--- src/rtl/score_pkg.sv ---
// score_pkg: shared constants for the score keeper slice.
//   - game phase encoding (ST_IDLE / ST_PLAY / ST_OVER)
//   - award source indices and count
//   - src_idx(): modular source index used by the round-robin search
package score_pkg;

  localparam int unsigned NUM_SRC   = 3;
  localparam int unsigned SRC_COIN  = 0;
  localparam int unsigned SRC_STOMP = 1;
  localparam int unsigned SRC_FLAG  = 2;

  typedef logic [1:0] state_t;

  localparam state_t ST_IDLE = 2'd0;
  localparam state_t ST_PLAY = 2'd1;
  localparam state_t ST_OVER = 2'd2;

  // (base + off) mod NUM_SRC
  function automatic logic [1:0] src_idx(input logic [1:0] base, input int unsigned off);
    int unsigned s;
    s = 32'(base) + off;
    return 2'(s % NUM_SRC);
  endfunction

endpackage

--- src/rtl/score_if.sv ---
// score_if: game control, award handshake and display signals of the score keeper.
//   master: game logic / requesters (drives pulses and reqs, receives acks and display state)
//   slave : score_keeper
interface score_if;

  logic       game_start;
  logic       game_over;
  logic       coin_req;
  logic       stomp_req;
  logic       flag_req;
  logic       coin_ack;
  logic       stomp_ack;
  logic       flag_ack;
  logic [6:0] score;
  logic [6:0] high_score;
  logic       blank;
  logic       playing;

  modport master (
    output game_start, game_over, coin_req, stomp_req, flag_req,
    input  coin_ack, stomp_ack, flag_ack, score, high_score, blank, playing
  );

  modport slave (
    input  game_start, game_over, coin_req, stomp_req, flag_req,
    output coin_ack, stomp_ack, flag_ack, score, high_score, blank, playing
  );

endinterface

--- src/rtl/score_rr_arbiter.sv ---
// score_rr_arbiter: 3-way round-robin arbiter.
//   clk, reset : clock, synchronous active-high reset
//   en_i       : grants allowed this cycle
//   req_i      : pending requests
//   excl_i     : sources masked this cycle (their ack is currently high)
//   gnt_o      : one-hot grant (all zero when nothing eligible or disabled)
// The search starts at the pointer; the pointer moves past the winner.
module score_rr_arbiter
  import score_pkg::*;
(
  input  logic               clk,
  input  logic               reset,
  input  logic               en_i,
  input  logic [NUM_SRC-1:0] req_i,
  input  logic [NUM_SRC-1:0] excl_i,
  output logic [NUM_SRC-1:0] gnt_o
);

  logic [1:0]         ptr_q, ptr_d;
  logic [NUM_SRC-1:0] elig;
  logic               found;
  logic [1:0]         idx;

  always_comb begin
    elig  = req_i & ~excl_i;
    gnt_o = '0;
    ptr_d = ptr_q;
    found = 1'b0;
    idx   = '0;
    if (en_i) begin
      for (int unsigned k = 0; k < NUM_SRC; k++) begin
        idx = src_idx(ptr_q, k);
        if (!found && elig[idx]) begin
          found      = 1'b1;
          gnt_o[idx] = 1'b1;
          ptr_d      = src_idx(idx, 1);
        end
      end
    end
  end

  always_ff @(posedge clk) begin
    if (reset) begin
      ptr_q <= '0;
    end else begin
      ptr_q <= ptr_d;
    end
  end

endmodule

--- src/rtl/score_keeper.sv ---
// score_keeper: game phase FSM, saturating score accumulator, high-score register
// and post-record blink control.
//   clk, reset : clock, synchronous active-high reset
//   sif        : score_if.slave (game_start/game_over pulses, coin/stomp/flag req/ack,
//                score, high_score, blank, playing)
module score_keeper
  import score_pkg::*;
#(
  parameter int unsigned MAX_SCORE    = 99,
  parameter int unsigned COIN_PTS     = 1,
  parameter int unsigned STOMP_PTS    = 2,
  parameter int unsigned FLAG_PTS     = 10,
  parameter int unsigned BLINK_CYCLES = 25_000_000
) (
  input logic    clk,
  input logic    reset,
  score_if.slave sif
);

  localparam int unsigned CntW = (BLINK_CYCLES > 1) ? $clog2(BLINK_CYCLES) : 1;
  localparam logic [CntW-1:0] CntLast = CntW'(BLINK_CYCLES - 1);

  state_t             state_q, state_d;
  logic [6:0]         score_q, score_d;
  logic [6:0]         high_q, high_d;
  logic               new_rec_q, new_rec_d;
  logic               blank_q, blank_d;
  logic [CntW-1:0]    cnt_q, cnt_d;
  logic [NUM_SRC-1:0] ack_q;
  logic [NUM_SRC-1:0] req;
  logic [NUM_SRC-1:0] gnt;
  logic               arb_en;
  logic [6:0]         pts;
  logic [7:0]         sum;
  logic [6:0]         sat;

  assign req[SRC_COIN]  = sif.coin_req;
  assign req[SRC_STOMP] = sif.stomp_req;
  assign req[SRC_FLAG]  = sif.flag_req;

  // game_over pre-empts any grant in the cycle it arrives
  assign arb_en = (state_q == ST_PLAY) && !sif.game_over;

  score_rr_arbiter u_arb (
    .clk    (clk),
    .reset  (reset),
    .en_i   (arb_en),
    .req_i  (req),
    .excl_i (ack_q),
    .gnt_o  (gnt)
  );

  always_comb begin
    pts = '0;
    if (gnt[SRC_COIN])  pts = 7'(COIN_PTS);
    if (gnt[SRC_STOMP]) pts = 7'(STOMP_PTS);
    if (gnt[SRC_FLAG])  pts = 7'(FLAG_PTS);
    sum = {1'b0, score_q} + {1'b0, pts};
    sat = (sum > 8'(MAX_SCORE)) ? 7'(MAX_SCORE) : sum[6:0];
  end

  always_comb begin
    state_d   = state_q;
    score_d   = score_q;
    high_d    = high_q;
    new_rec_d = new_rec_q;
    blank_d   = blank_q;
    cnt_d     = cnt_q;
    case (state_q)
      ST_IDLE: begin
        if (sif.game_start) begin
          state_d = ST_PLAY;
          score_d = '0;
        end
      end
      ST_PLAY: begin
        if (sif.game_over) begin
          state_d = ST_OVER;
          blank_d = 1'b0;
          cnt_d   = '0;
          if (score_q > high_q) begin
            high_d    = score_q;
            new_rec_d = 1'b1;
          end else begin
            new_rec_d = 1'b0;
          end
        end else if (|gnt) begin
          score_d = sat;
        end
      end
      ST_OVER: begin
        if (sif.game_start) begin
          state_d   = ST_PLAY;
          score_d   = '0;
          blank_d   = 1'b0;
          cnt_d     = '0;
          new_rec_d = 1'b0;
        end else if (new_rec_q) begin
          if (cnt_q == CntLast) begin
            cnt_d   = '0;
            blank_d = ~blank_q;
          end else begin
            cnt_d = cnt_q + CntW'(1);
          end
        end
      end
      default: state_d = ST_IDLE;
    endcase
  end

  always_ff @(posedge clk) begin
    if (reset) begin
      state_q   <= ST_IDLE;
      score_q   <= '0;
      high_q    <= '0;
      new_rec_q <= 1'b0;
      blank_q   <= 1'b0;
      cnt_q     <= '0;
      ack_q     <= '0;
    end else begin
      state_q   <= state_d;
      score_q   <= score_d;
      high_q    <= high_d;
      new_rec_q <= new_rec_d;
      blank_q   <= blank_d;
      cnt_q     <= cnt_d;
      ack_q     <= gnt;
    end
  end

  assign sif.coin_ack   = ack_q[SRC_COIN];
  assign sif.stomp_ack  = ack_q[SRC_STOMP];
  assign sif.flag_ack   = ack_q[SRC_FLAG];
  assign sif.score      = score_q;
  assign sif.high_score = high_q;
  assign sif.blank      = blank_q;
  assign sif.playing    = (state_q == ST_PLAY);

endmodule

--- src/flat_wrapper.sv ---
// flat-port wrapper written by rule: the top's interface ports become plain ports
module score_keeper_flat import score_pkg::*;
#(
  parameter int unsigned MAX_SCORE    = 99,
  parameter int unsigned COIN_PTS     = 1,
  parameter int unsigned STOMP_PTS    = 2,
  parameter int unsigned FLAG_PTS     = 10,
  parameter int unsigned BLINK_CYCLES = 25_000_000
)
  (clk, reset, sif_game_start, sif_game_over, sif_coin_req, sif_stomp_req, sif_flag_req, sif_coin_ack, sif_stomp_ack, sif_flag_ack, sif_score, sif_high_score, sif_blank, sif_playing);
  score_if sif_i ();
  input logic clk;
  input logic reset;
  input wire logic [$bits(sif_i.game_start)-1:0] sif_game_start;
  input wire logic [$bits(sif_i.game_over)-1:0] sif_game_over;
  input wire logic [$bits(sif_i.coin_req)-1:0] sif_coin_req;
  input wire logic [$bits(sif_i.stomp_req)-1:0] sif_stomp_req;
  input wire logic [$bits(sif_i.flag_req)-1:0] sif_flag_req;
  output wire logic [$bits(sif_i.coin_ack)-1:0] sif_coin_ack;
  output wire logic [$bits(sif_i.stomp_ack)-1:0] sif_stomp_ack;
  output wire logic [$bits(sif_i.flag_ack)-1:0] sif_flag_ack;
  output wire logic [$bits(sif_i.score)-1:0] sif_score;
  output wire logic [$bits(sif_i.high_score)-1:0] sif_high_score;
  output wire logic [$bits(sif_i.blank)-1:0] sif_blank;
  output wire logic [$bits(sif_i.playing)-1:0] sif_playing;
  assign sif_i.game_start = sif_game_start;
  assign sif_i.game_over = sif_game_over;
  assign sif_i.coin_req = sif_coin_req;
  assign sif_i.stomp_req = sif_stomp_req;
  assign sif_i.flag_req = sif_flag_req;
  assign sif_coin_ack = sif_i.coin_ack;
  assign sif_stomp_ack = sif_i.stomp_ack;
  assign sif_flag_ack = sif_i.flag_ack;
  assign sif_score = sif_i.score;
  assign sif_high_score = sif_i.high_score;
  assign sif_blank = sif_i.blank;
  assign sif_playing = sif_i.playing;
  score_keeper #(.MAX_SCORE(MAX_SCORE), .COIN_PTS(COIN_PTS), .STOMP_PTS(STOMP_PTS), .FLAG_PTS(FLAG_PTS), .BLINK_CYCLES(BLINK_CYCLES)) u_core (.clk(clk), .reset(reset), .sif(sif_i));
endmodule
--- config.mk ---
export PLATFORM = ihp-sg13g2
export DESIGN_NAME = score_keeper_flat
export DESIGN_NICKNAME = d
export VERILOG_FILES = /design/src/rtl/score_pkg.sv /design/src/rtl/score_if.sv /design/src/rtl/score_rr_arbiter.sv /design/src/rtl/score_keeper.sv /design/src/flat_wrapper.sv
export SDC_FILE = /design/constraint.sdc
export NUM_CORES = 1
export LEC_CHECK = 0
export BUFFER_PORTS_ARGS = -buffer_cell sg13g2_buf_2
export CORE_UTILIZATION = 40
export DETAILED_ROUTE_END_ITERATION = 8
export PLACE_DENSITY_LB_ADDON = 0.05
export SLEW_MARGIN = 20
export SYNTH_ARGS = -nofsm -noshare
export SYNTH_HDL_FRONTEND = slang
export SYNTH_SLANG_ARGS = --single-unit
--- constraint.sdc ---
create_clock -name clk -period 1.92 [get_ports clk]
set_clock_uncertainty 0.15 [all_clocks]
set_input_delay 0.384 -clock clk [delete_from_list [all_inputs] [get_ports clk]]
set_output_delay 0.384 -clock clk [all_outputs]
set_load 0.03 [all_outputs]
== Yosys cells after proc, flatten, opt, wreduce, memory -nomap -nowiden ==
Index checks and enable logic that the tools add are counted.
Storage, ports and cells
  ROM bits: 0
  memories: 0
  bits in latches: 0
  flip-flop bits (word level): 48
  logic and storage cells: 116
  bits in writable memories: 0
  output and inout bits: 19
  bits of input ports: 7
Operators by class
  reduce and logical (&&, ||, !) cells: 22
  divide/modulo/power cells: 6
  multiply operators: 0
  muxes and demuxes: 50
  add/subtract/negate cells: 7
  bitwise gates (word level): 5
  magnitude comparators: 8
  equality and inequality tests: 10
  shift operators: 0
Operator list (count)
  32-bit by 2-bit remainder unit with 32-bit output (second input constant): 5
  25-bit 2-to-1 mux: 4
  25-bit one-hot mux with 2 select lines: 1
  2-bit by 2-bit remainder unit with 32-bit output (second input constant): 1
  7-bit 2-to-1 mux: 4
  25-bit by 1-bit adder with 25-bit output (second input constant): 1
  25-bit == test (second input constant): 1
  1-bit 2-to-1 mux: 18
  3-bit 2-to-1 mux: 6
  7-bit one-hot mux with 2 select lines: 1
  2-bit by 1-bit adder with 3-bit output (second input constant): 4
  2-bit 2-to-1 mux: 6
  2-bit by 3-bit < comparator with 1-bit output (second input constant): 3
  3-bit AND reduction: 3
  7-bit by 4-bit adder with 8-bit output: 1
  8-bit by 7-bit greater-than comparator with 1-bit output (second input constant): 1
  4-bit AND reduction: 2
  7-bit greater-than comparator: 1
  1-bit binary-select mux with 2-bit select: 3
  1-bit demux with 2-bit select: 3
  2-bit by 1-bit greater-or-equal comparator with 1-bit output (second input constant): 3
  1-bit logical AND: 6
  2-bit != test (second input constant): 3
  3-bit by 2-bit != test with 1-bit output (second input constant): 2
  18 further kinds: 25

== Depth between registers and ports, before layout ==
Gate-level depths: netlist of run 1.
  depth in word-level cells: 23
  mapped depth: 8
  gate-level depth less buffers: 7

== Cells and area by module ==
Synthesis of run 1 repeated with hierarchy kept, for this count alone.
Unflattened totals
  cells, all modules: 332
  area, all modules: 5154.5 µm²
By module, submodules not included
  score_keeper: cells each 301, times used 1, area each 4771.7 µm²
  score_rr_arbiter: cells each 31, times used 1, area each 382.8 µm²

== Worst setup path before layout of run 1 ==
OpenSTA, ideal clock, no wires.
  path kind: input to register
  start point: input sif_coin_req
  end point: register u_core.score_q[5], in the netlist u_core.sif.score[5]
  path slack: 0.264 ns
  library setup time: 0.120 ns
  arrival time: 1.386 ns
  path buffers: 0
  stages: 7
  data required time: 1.650 ns
  path through: nor2b_1 > and2_1 > nand4_1 > a21o_2 > nor4_2 > or3_1 > and4_1
On the way
  longest elaborated chain between the ends: 22
  elaborated cells on any way between the ends: 35
  classes of those cells: add/sub (1); order compare (1); eq/ne (1); mux (23); bitwise (3); reduce/logical (6)
Ends and longest elaborated chain
  start, declared: RTL line flat_wrapper.sv:16  | input wire logic [$bits(sif_i.coin_req)-1:0] sif_coin_req;
  3-bit bitwise AND *: RTL line score_rr_arbiter.sv:25  | elig = req_i & ~excl_i;
  1-bit binary-select mux with 2-bit select: RTL line score_rr_arbiter.sv:33  | if (!found && elig[idx]) begin
  1-bit 2-to-1 mux (implied by the code): RTL line score_rr_arbiter.sv:33
  1-bit 2-to-1 mux: RTL line score_rr_arbiter.sv:33
  1-bit 2-to-1 mux: RTL line score_rr_arbiter.sv:30  | if (en_i) begin
  1-bit logical NOT: RTL line score_rr_arbiter.sv:33
  1-bit logical AND: RTL line score_rr_arbiter.sv:33
  1-bit 2-to-1 mux: RTL line score_rr_arbiter.sv:33
  [6 not listed]
  2-bit 2-to-1 mux: RTL line score_keeper.sv:56  | if (gnt[SRC_STOMP]) pts = 7'(STOMP_PTS);
  4-bit 2-to-1 mux: RTL line score_keeper.sv:57  | if (gnt[SRC_FLAG]) pts = 7'(FLAG_PTS);
  7-bit by 4-bit adder with 8-bit output: RTL line score_keeper.sv:58  | sum = {1'b0, score_q} + {1'b0, pts};
  8-bit by 7-bit greater-than comparator with 1-bit output: RTL line score_keeper.sv:59  | sat = (sum > 8'(MAX_SCORE)) ? 7'(MAX_SCORE) : sum[6:0];
  7-bit 2-to-1 mux: RTL line score_keeper.sv:59
  7-bit 2-to-1 mux: RTL line score_keeper.sv:87  | end else if (|gnt) begin
  7-bit 2-to-1 mux: RTL line score_keeper.sv:77  | if (sif.game_over) begin
  7-bit one-hot mux with 2 select lines: RTL line score_keeper.sv:69  | case (state_q)
  end signal, assigned: RTL line score_keeper.sv:122  | score_q <= score_d;
  end, declared: RTL line score_keeper.sv:24  | logic [6:0] score_q, score_d;
Every way passes the cells marked *; elsewhere a longest branch is shown, timed or not. The select of a mux whose other input is x is not followed.
A chain may end at the register's enable or synchronous reset.

== Worst setup path in the final report of run 1 ==
  start point: register u_core.cnt_q[2]
  end point: register u_core.cnt_q[24]
On the way
  longest elaborated chain between the ends: 5
  elaborated cells on any way between the ends: 6
  classes of those cells: add/sub (1); eq/ne (1); mux (4)
Ends and longest elaborated chain
  start, declared: RTL line score_keeper.sv:28  | logic [CntW-1:0] cnt_q, cnt_d;
  start signal, assigned: RTL line score_keeper.sv:126  | cnt_q <= cnt_d;
  25-bit by 1-bit adder with 25-bit output or 25-bit == test (tied branches): RTL line score_keeper.sv:103, score_keeper.sv:99
  25-bit 2-to-1 mux *: RTL line score_keeper.sv:99  | if (cnt_q == CntLast) begin
  25-bit 2-to-1 mux *: RTL line score_keeper.sv:98  | end else if (new_rec_q) begin
  25-bit 2-to-1 mux *: RTL line score_keeper.sv:92  | if (sif.game_start) begin
  25-bit one-hot mux with 2 select lines *: RTL line score_keeper.sv:69
Marks and branches as above.

==> results of run 1 <==
## where the power goes
group           total, W  internal (W)  switching [W]
Sequential       0.00136       0.00135     0.00000409
Clock           0.000379      0.000172       0.000207
Combinational  0.0000927     0.0000273      0.0000654
## cell families (layout without fill, tap and decap cells)
family / after synthesis / after routing / share of synthesized area
AND/OR/NAND/NOR: 168 / 168 / 0.306
multiplexers: 3 / 3 / 0.0105
flip-flops: 48 / 48 / 0.456
AO/OA/AOI/OAI: 75 / 75 / 0.145
XOR/XNOR: 17 / 17 / 0.0478
buffers and inverters: 28 / 71 / 0.0334
other: 1 / 48 / 0.00141
## critical path: stages, from the launching register on
cell      delay [ns]
dfrbpq_1        0.23
nand4_1         0.24
nor3_2          0.13
nand3_1         0.20
buf_1           0.16
nor4_1          0.23
nor2b_1         0.07
o21ai_1         0.09
a21oi_1         0.07
## state kept, by name, summed over array words and instances, names as in the netlist
name,cells
u_core.cnt_q,25
u_core.sif.high_score,7
u_core.sif.score,7
u_core.ack_q,3
u_core.state_q,2
u_core.u_arb.ptr_q,2
u_core.new_rec_q,1
u_core.sif.blank,1
## final cells by class
| class | count | share of cell area |
|---|---|---|
| multi-input combinational | 263 | 0.444 |
| timing repair buffer | 42 | 0.0600 |
| inverter | 20 | 0.0184 |
| sequential | 48 | 0.397 |
| clock buffer | 9 | 0.0220 |
| tie | 48 | 0.0588 |
## stage by stage
stage	util	hold WS (ns)	cells
floorplan	-	0.128	387
global placement	0.467	0.149	421
detailed placement	0.467	0.150	421
CTS	0.477	0.166	430
global route	0.477	0.188	430
finish	0.477	0.165	430
## cell usage in the layout (no fill, tap or decap), drive strengths merged
master,count
o21ai,26
tiehi,48
and4,6
nor2b,14
or3,4
a21oi,32
dfrbpq,48
and3,1
inv,20
nand3,16
nand2b,11
nor4,9
and2,8
mux2,3
a22oi,4
nand4,12
xor2,10
nor2,39
buf,51
a21o,5
a221oi,8
or2,6
xnor2,7
nand3b,6
nor3,9
or4,1
nand2,26
## per-layer routing
layer	vias to the layer above	wire [um]	global-route usage
Metal5	-	0	0
Metal4	0	198	0
Metal3	38	4700	0.113
Metal2	1105	4230	0.133
Metal1	1366	-	-
## worst max path at each step
stage                          endpoint  slack (ns)  depth (start not counted)
finish                 u_core.cnt_q[24]        0.23                          8
global placement    u_core.sif.score[4]        0.12                          9
CTS                    u_core.cnt_q[24]        0.23                          8
global route        u_core.sif.score[4]        0.04                          9
detailed placement  u_core.sif.score[4]         0.1                          8
floorplan           u_core.sif.score[5]        0.26                          7
==> flow_summary.ini, run 1 <==
[yosys]
synth_seq_area_share = 0.456
synth.most_common_cell = dfrbpq_1
yosysWarnings = 1
ys_ff_latch = 48
yosysTopAreaCellShare = 0.456
synthDistinctLibCells = 35
synthTopCellsByCount = 48 x dfrbpq_1, 39 x nor2_1, 32 x a21oi_1
avgSynthCellArea_um2 = 15.2
synth-main-ff-cell = dfrbpq_1
synthCells = 340
yosys-top-cells-area = dfrbpq_1 46%, a21oi_1 5.6%, nor2_1 5.5%, o21ai_1 4.6%, nand2_1 3.7%
synth.largest_area_cell = dfrbpq_1
synthesis.area_um2 = 5160

[flow_run]
maxCapViolCount = 0

[floorplan]
start_util = 0.416
dieWidth_um = 149
rows = 29
die_h_um = 149
die_area_um2 = 22100
ios = 26
nWellTaps = 0
core-area_um2 = 12400

[timing]
fin_ws_ns = 0.233
slew_violations = 0
drv_fanout = 0
tns_ns = 0
max_slew_margin = 0.872
hold_viol = 0
min_period_ns = 1.69
period_share = 0.879
finalSetupViolations = 0
clock.fmax_mhz = 593
rsz0062_at_grt = no
tightest_slew_ns = 0.320

[drt]
vias = 2509
drt_wl_total_um = 9130
drtIter0Drc = 184
wire_per_inst_um = 21.2
ant_nets = 0
drc = 0
first_pass_iters = 4
via_per_inst = 5.83

[critical_path]
path_class = reg2reg
cp-end-kind = register
critPathArrivalTime_ns = 1.65
critPathLaunch = u_core.cnt_q[2]
reg2reg_depth = 8
start_kind = register
path_max_fanout = 5
reg2reg_from = u_core.cnt_q[2]
r2r_end = u_core.cnt_q[24]
reg2reg_slack_ns = 0.23
required_ns = 1.88

[grt]
antenna_found_initial = 0
grt_pass1_vias = 2655
grt.overflow.total = 0
grtUsageTotal = 0.0610
grt_max_degree = 9
grt_pass1_wl_um = 15500

[worst_hold_path]
min_path_cells = 2
hold_start = u_core.sif.blank
hold_end = u_core.sif.blank
hp-class = reg2reg

[clock_tree]
cts.sinks = 48
holdBufCountCts = 0
cts_tree = built
cts.path.max_buffers = 2
cts_max_level = 3
insertion_delay_ns = 0.23
root_buffer = buf_4
clk_pin_slew_ns = 0.04
cts_resized = 0
postCtsSetupBuffers = 0
cts_buffers = 9

[placed_design]
io_buffer_count = 25
dp_hpwl_um = 7170
pre_cts_ws_ns = 0.0998
placed_cell_area_um2 = 5800
gp_congestion = 0.469

[layout]
n_antenna_cell = 0
finish.instance_area_um2 = 5930
multiInputGateArea_um2 = 2630
nNetsFinal = 439
ff_latch_area_um2 = 2350
drive_gt1_frac = 0.109
area_delta_synth_final_pct = 14.8
fillers = 761

[power]
leakagePower_nw = 419
power_w = 0.00183
peakVddDrop_uv = 4970
cellPowerDensity_nw_per_um2 = 309

[outcome]
outcome = finished clean
Note: power is estimated with default switching activity, not from simulation.
==> run 2, diff against run 1 <==
- CTS_BUF_LIST: not set -> sg13g2_buf_16
- CTS_CLUSTER_SIZE: not set -> 4
- PLACE_DENSITY: not set -> 0.56
- PLACE_DENSITY_LB_ADDON: 0.05 -> not set
==> flow_summary.ini, run 2 (same netlist as run 1, synthesis figures left out) <==
[outcome]
outcome = finished clean

[timing]
drv_fanout = 0
period_share = 0.873
tightest_slew_ns = 0.343
max_slew_margin = 0.863
rsz0062_at_grt = no
slew_violations = 0
clock.fmax_mhz = 597
tns_ns = 0
hold_viol = 0
min_period_ns = 1.68
fin_ws_ns = 0.244
finalSetupViolations = 0

[clock_tree]
cts_max_level = 3
cts_tree = built
cts_buffers = 9
holdBufCountCts = 0
cts.sinks = 48
root_buffer = buf_16
insertion_delay_ns = 0.16
cts.path.max_buffers = 2
cts_resized = 0
clk_pin_slew_ns = 0.02
postCtsSetupBuffers = 0

[layout]
n_antenna_cell = 0
regMostFlops = u_core.cnt_q
finish.instance_area_um2 = 6250
drive_gt1_frac = 0.105
multiInputGateArea_um2 = 2630
final_cell_mix = 48 x dfrbpq_1, 48 x tiehi, 39 x nor2_1
area_delta_synth_final_pct = 21.1
fillers = 763
nNetsFinal = 446
ff_latch_area_um2 = 2350
largest_reg_flops = 25

[power]
p_clk_frac = 0.403
comb_power_share = 0.039
p_sw_w = 0.000375
cellPowerDensity_nw_per_um2 = 391
netSwitchingFraction = 0.153
p_seq_frac = 0.558
peakVddDrop_uv = 5420
internal_power_w = 0.00207
leakagePower_nw = 405
power_w = 0.00245

[grt]
grt_pass1_vias = 2700
grtUsageTotal = 0.0630
grt_max_degree = 9
grt_pass1_wl_um = 16100
antenna_found_initial = 0
grt.overflow.total = 0

[drt]
drt_wl_total_um = 9550
via_per_inst = 5.76
drc = 0
vias = 2518
drtIter0Drc = 137
ant_nets = 0
first_pass_iters = 4
wire_per_inst_um = 21.9

[floorplan]
dieWidth_um = 149
die_area_um2 = 22100
start_util = 0.416
core-area_um2 = 12400
rows = 29
ios = 26
die_h_um = 149
nWellTaps = 0

[placed_design]
io_buffer_count = 25
pre_cts_ws_ns = 0.114
gp_congestion = 0.491
placed_cell_area_um2 = 5840
dp_hpwl_um = 7440

[critical_path]
critPathArrivalTime_ns = 1.55
reg2reg_slack_ns = 0.27
r2r_end = u_core.sif.score[3]
reg2reg_from = u_core.state_q[0]
crit_path_end = u_core.sif.score[4]
path_class = in2reg
reg2reg_depth = 8
required_ns = 1.79
cp-end-kind = register
critPathLaunch = sif_coin_req
start_kind = input pin
path_max_fanout = 4

[worst_hold_path]
hp-class = reg2reg

[flow_run]
maxCapViolCount = 0
## run 2: critical path, cell delays in order
cell	delay, ns
buf_2	0.06
nand2b_1	0.12
o21ai_1	0.21
a21oi_1	0.19
nand4_1	0.09
nand3_1	0.18
or2_2	0.19
nor4_1	0.13
## run 2: layout make-up
type	count	area share
clock buffers	9	0.0653
inverters	20	0.0174
tie cells	48	0.0557
flip-flops and latches	48	0.376
repair buffers	49	0.0647
multi-input cells	263	0.421
## run 2: layer usage
layer | GRT usage | routed length (um) | vias up
Metal2 | 0.146 | 4790 | 1114
Metal4 | 0 | 81 | 0
Metal3 | 0.110 | 4680 | 22
Metal1 | - | - | 1382
Metal5 | 0 | 0 | -
## run 2: per-stage QoR
step	util	instances	hold WS (ns)
finish	0.504	437	0.153
global route	0.504	437	0.182
CTS	0.504	437	0.159
detailed placement	0.471	428	0.153
global placement	0.471	428	0.147
floorplan	-	387	0.128
## run 2: power groups by stage
stage / clock [W] / sequential [W] / combinational (W)
2_1_floorplan: 0 / 0.00138 / 0.0000609
3_3_place_gp: 0 / 0.00138 / 0.0000954
3_5_place_dp: 0 / 0.00138 / 0.0000949
4_1_cts: 0.00101 / 0.00137 / 0.0000955
5_1_grt: 0.00104 / 0.00137 / 0.000110
6_report: 0.000986 / 0.00137 / 0.0000957
## run 2: worst min-delay path by stage
stage                                   startpoint                  endpoint  slack, ns  depth (start not counted)
after floorplan                   u_core.new_rec_q          u_core.new_rec_q       0.13                          2
after global placement    u_core.sif.high_score[6]  u_core.sif.high_score[6]       0.15                          2
after detailed placement          u_core.new_rec_q          u_core.new_rec_q       0.15                          2
after CTS                         u_core.new_rec_q          u_core.new_rec_q       0.16                          2
after global routing      u_core.sif.high_score[6]  u_core.sif.high_score[6]       0.18                          2
final                     u_core.sif.high_score[6]  u_core.sif.high_score[6]       0.15                          2
==> run 3, diff against run 2 <==
- SYNTH_HIERARCHICAL: not set -> 1
==> flow_summary.ini, run 3 <==
[outcome]
outcome = finished clean

[floorplan]
rows = 29
dieWidth_um = 149
ios = 26
start_util = 0.417
core-area_um2 = 12400
nWellTaps = 0
die_h_um = 149
die_area_um2 = 22100

[critical_path]
reg2reg_depth = 11
path_max_fanout = 6
critPathArrivalTime_ns = 1.67
path_class = reg2reg
critPathSlowestCell = nor4_2
max_stage_delay_ns = 0.23
reg2reg_from = u_core/state_q[0]
r2r_end = u_core/sif.score[3]
cp-end-kind = register
path_cells = nor2b_2 > nor2b_2 > nand2_1 > a221oi_1 > buf_2 > nor3_2 > nor4_2 > buf_2 > nand2_1 > xor2_1 > nor3_1
required_ns = 1.79
start_kind = register
reg2reg_slack_ns = 0.12

[power]
p_seq_frac = 0.561
cellPowerDensity_nw_per_um2 = 384
netSwitchingFraction = 0.148
p_sw_w = 0.000361
p_clk_frac = 0.402
comb_power_share = 0.037
peakVddDrop_uv = 4540
internal_power_w = 0.00207
leakagePower_nw = 400

[clock_tree]
root_buffer = buf_16
cts.sinks = 48
cts_max_level = 3
clk_pin_slew_ns = 0.02
insertion_delay_ns = 0.16
holdBufCountCts = 0
cts_tree = built
cts_buffers = 9
cts.path.max_buffers = 2

[timing]
hold_viol = 0
min_period_ns = 1.80
period_share = 0.940
rsz0062_at_grt = yes
clock.fmax_mhz = 554
slew_violations = 0
max_slew_margin = 0.864
tightest_slew_ns = 0.342
finalSetupViolations = 0
tns_ns = 0
drv_fanout = 0

[layout]
regMostFlops = u_core/cnt_q
finish.instance_area_um2 = 6350
area_delta_synth_final_pct = 23.2
n_antenna_cell = 0
layout_commonest_cell = tiehi
drive_gt1_frac = 0.123
largest_reg_flops = 25
final_cell_mix = 48 x tiehi, 47 x dfrbpq_1, 45 x nor2_1
nNetsFinal = 447

[grt]
grt_pass1_wl_um = 14700
grt.overflow.total = 0
grtUsageTotal = 0.0584
grt_pass1_vias = 2447
antenna_found_initial = 0
grt_max_degree = 9

[drt]
drt_wl_total_um = 9120
dr_wl_metal3_um = 3650
drtIter0Drc = 133
ant_nets = 0
drc = 0
route.metal4.wl_um = 175
wl_metal2_um = 5300
vias = 2428
via_per_inst = 5.54
wire_per_inst_um = 20.8
first_pass_iters = 4

[yosys]
synthesis.area_um2 = 5150
yosys-top-cells-area = dfrbpq_1 46%, nor2_1 6.5%, xor2_1 4.5%, nor2b_1 4.4%, nand2_1 3.4%
synth.largest_area_cell = dfrbpq_1
yosysTopAreaCellShare = 0.456
synthTopCellsByCount = 48 x dfrbpq_1, 46 x nor2_1, 25 x nor2b_1
yosysWarnings = 5
avgSynthCellArea_um2 = 15.5
synth_seq_area_share = 0.456
synth-main-ff-cell = dfrbpq_1
synthDistinctLibCells = 32
ys_ff_latch = 48
synthCells = 332
synth.most_common_cell = dfrbpq_1

[flow_run]
maxCapViolCount = 0

[worst_hold_path]
hold_end = u_core/cnt_q[5]
min_path_cells = 2
hp-class = reg2reg
hold_start = u_core/cnt_q[5]

[placed_design]
io_buffer_count = 25
gp_congestion = 0.447
placed_cell_area_um2 = 5870
dp_hpwl_um = 7010
[run 3: cell count changes in the layout (fill, tap and decap cells not counted), moves of 8 or more]
cell / before / now
buf_1: 22 / 34
o21ai_1: 26 / 18
nor2b_1: 12 / 24
a21oi_1: 32 / 17
[run 3: per-stage QoR]
stage	utilization	cells	setup WS, ns	hold WS, ns	power, W
6_report	0.514	438	0.116	0.150	0.00244
5_1_grt	0.514	438	-0.0551	0.162	0.00251
4_1_cts	0.508	433	0.0473	0.155	0.00245
3_5_place_dp	0.475	424	-0.0522	0.147	0.00146
3_3_place_gp	0.475	424	0.0120	0.149	0.00146
2_1_floorplan	-	378	0.0232	0.127	0.00144
[run 3: per-layer routing]
metal | global-route usage | part of all wire
Metal2 | 0.156 | 0.58
Metal3 | 0.0859 | 0.40
Metal4 | 0 | 0.019
Metal5 | 0 | 0
[run 3: cells by family after synthesis]
family                    Yosys count  share of synthesized area
muxes                               8                     0.0282
xor gates and xnor gates           22                     0.0620
AOI/OAI and AO/OA                  52                      0.102
other                               2                    0.00282
buffers and inverters              25                     0.0306
and+or+nand+nor                   175                      0.318
DFF                                48                      0.456
[run 3: layout make-up]
type | count | area [um2]
sequential | 48 | 2350
tie | 48 | 348
fill | 738 | 6010
timing repair buffer | 62 | 515
multi-input combinational | 257 | 2650
inverter | 14 | 76.2
clock buffer | 9 | 408
[run 3: critical path: cells and delay by family, from the launching register on]
family	cells	cell delay, ns
buffers and inverters	2	0.30
DFF	1	0.21
xor gates and xnor gates	1	0.10
and+or+nand+nor	7	0.79
AOI/OAI and AO/OA	1	0.11
[run 3: power by group through the flow]
stage	combinational, W	clock, W	sequential [W]
6_report	0.0000905	0.000979	0.00137
5_1_grt	0.000101	0.00104	0.00137
4_1_cts	0.0000876	0.00100	0.00137
3_5_place_dp	0.0000871	0	0.00138
3_3_place_gp	0.0000873	0	0.00138
2_1_floorplan	0.0000589	0	0.00138
[run 3: how the worst max path moves through the flow]
stage | startpoint | end | slack, ns | depth (start not counted)
final | u_core/state_q[0] | u_core/sif.score[3] | 0.12 | 11
after global routing | u_core/u_arb/ptr_q[1] | u_core/sif.score[2] | -0.06 | 11
after detailed placement | sif_coin_req | u_core/sif.score[2] | -0.05 | 11
after global placement | sif_stomp_req | u_core/sif.score[3] | 0.01 | 10
after CTS | u_core/state_q[0] | u_core/sif.score[2] | 0.05 | 10
after floorplan | u_core/state_q[0] | u_core/sif.score[2] | 0.02 | 10
[run 3: what timing repair did]
| action | in CTS | in global routing |
|---|---|---|
| setup buffers | 0 | 5 |
| gates resized for setup | 0 | 6 |
| endpoints found under the setup margin | 0 | 7 |
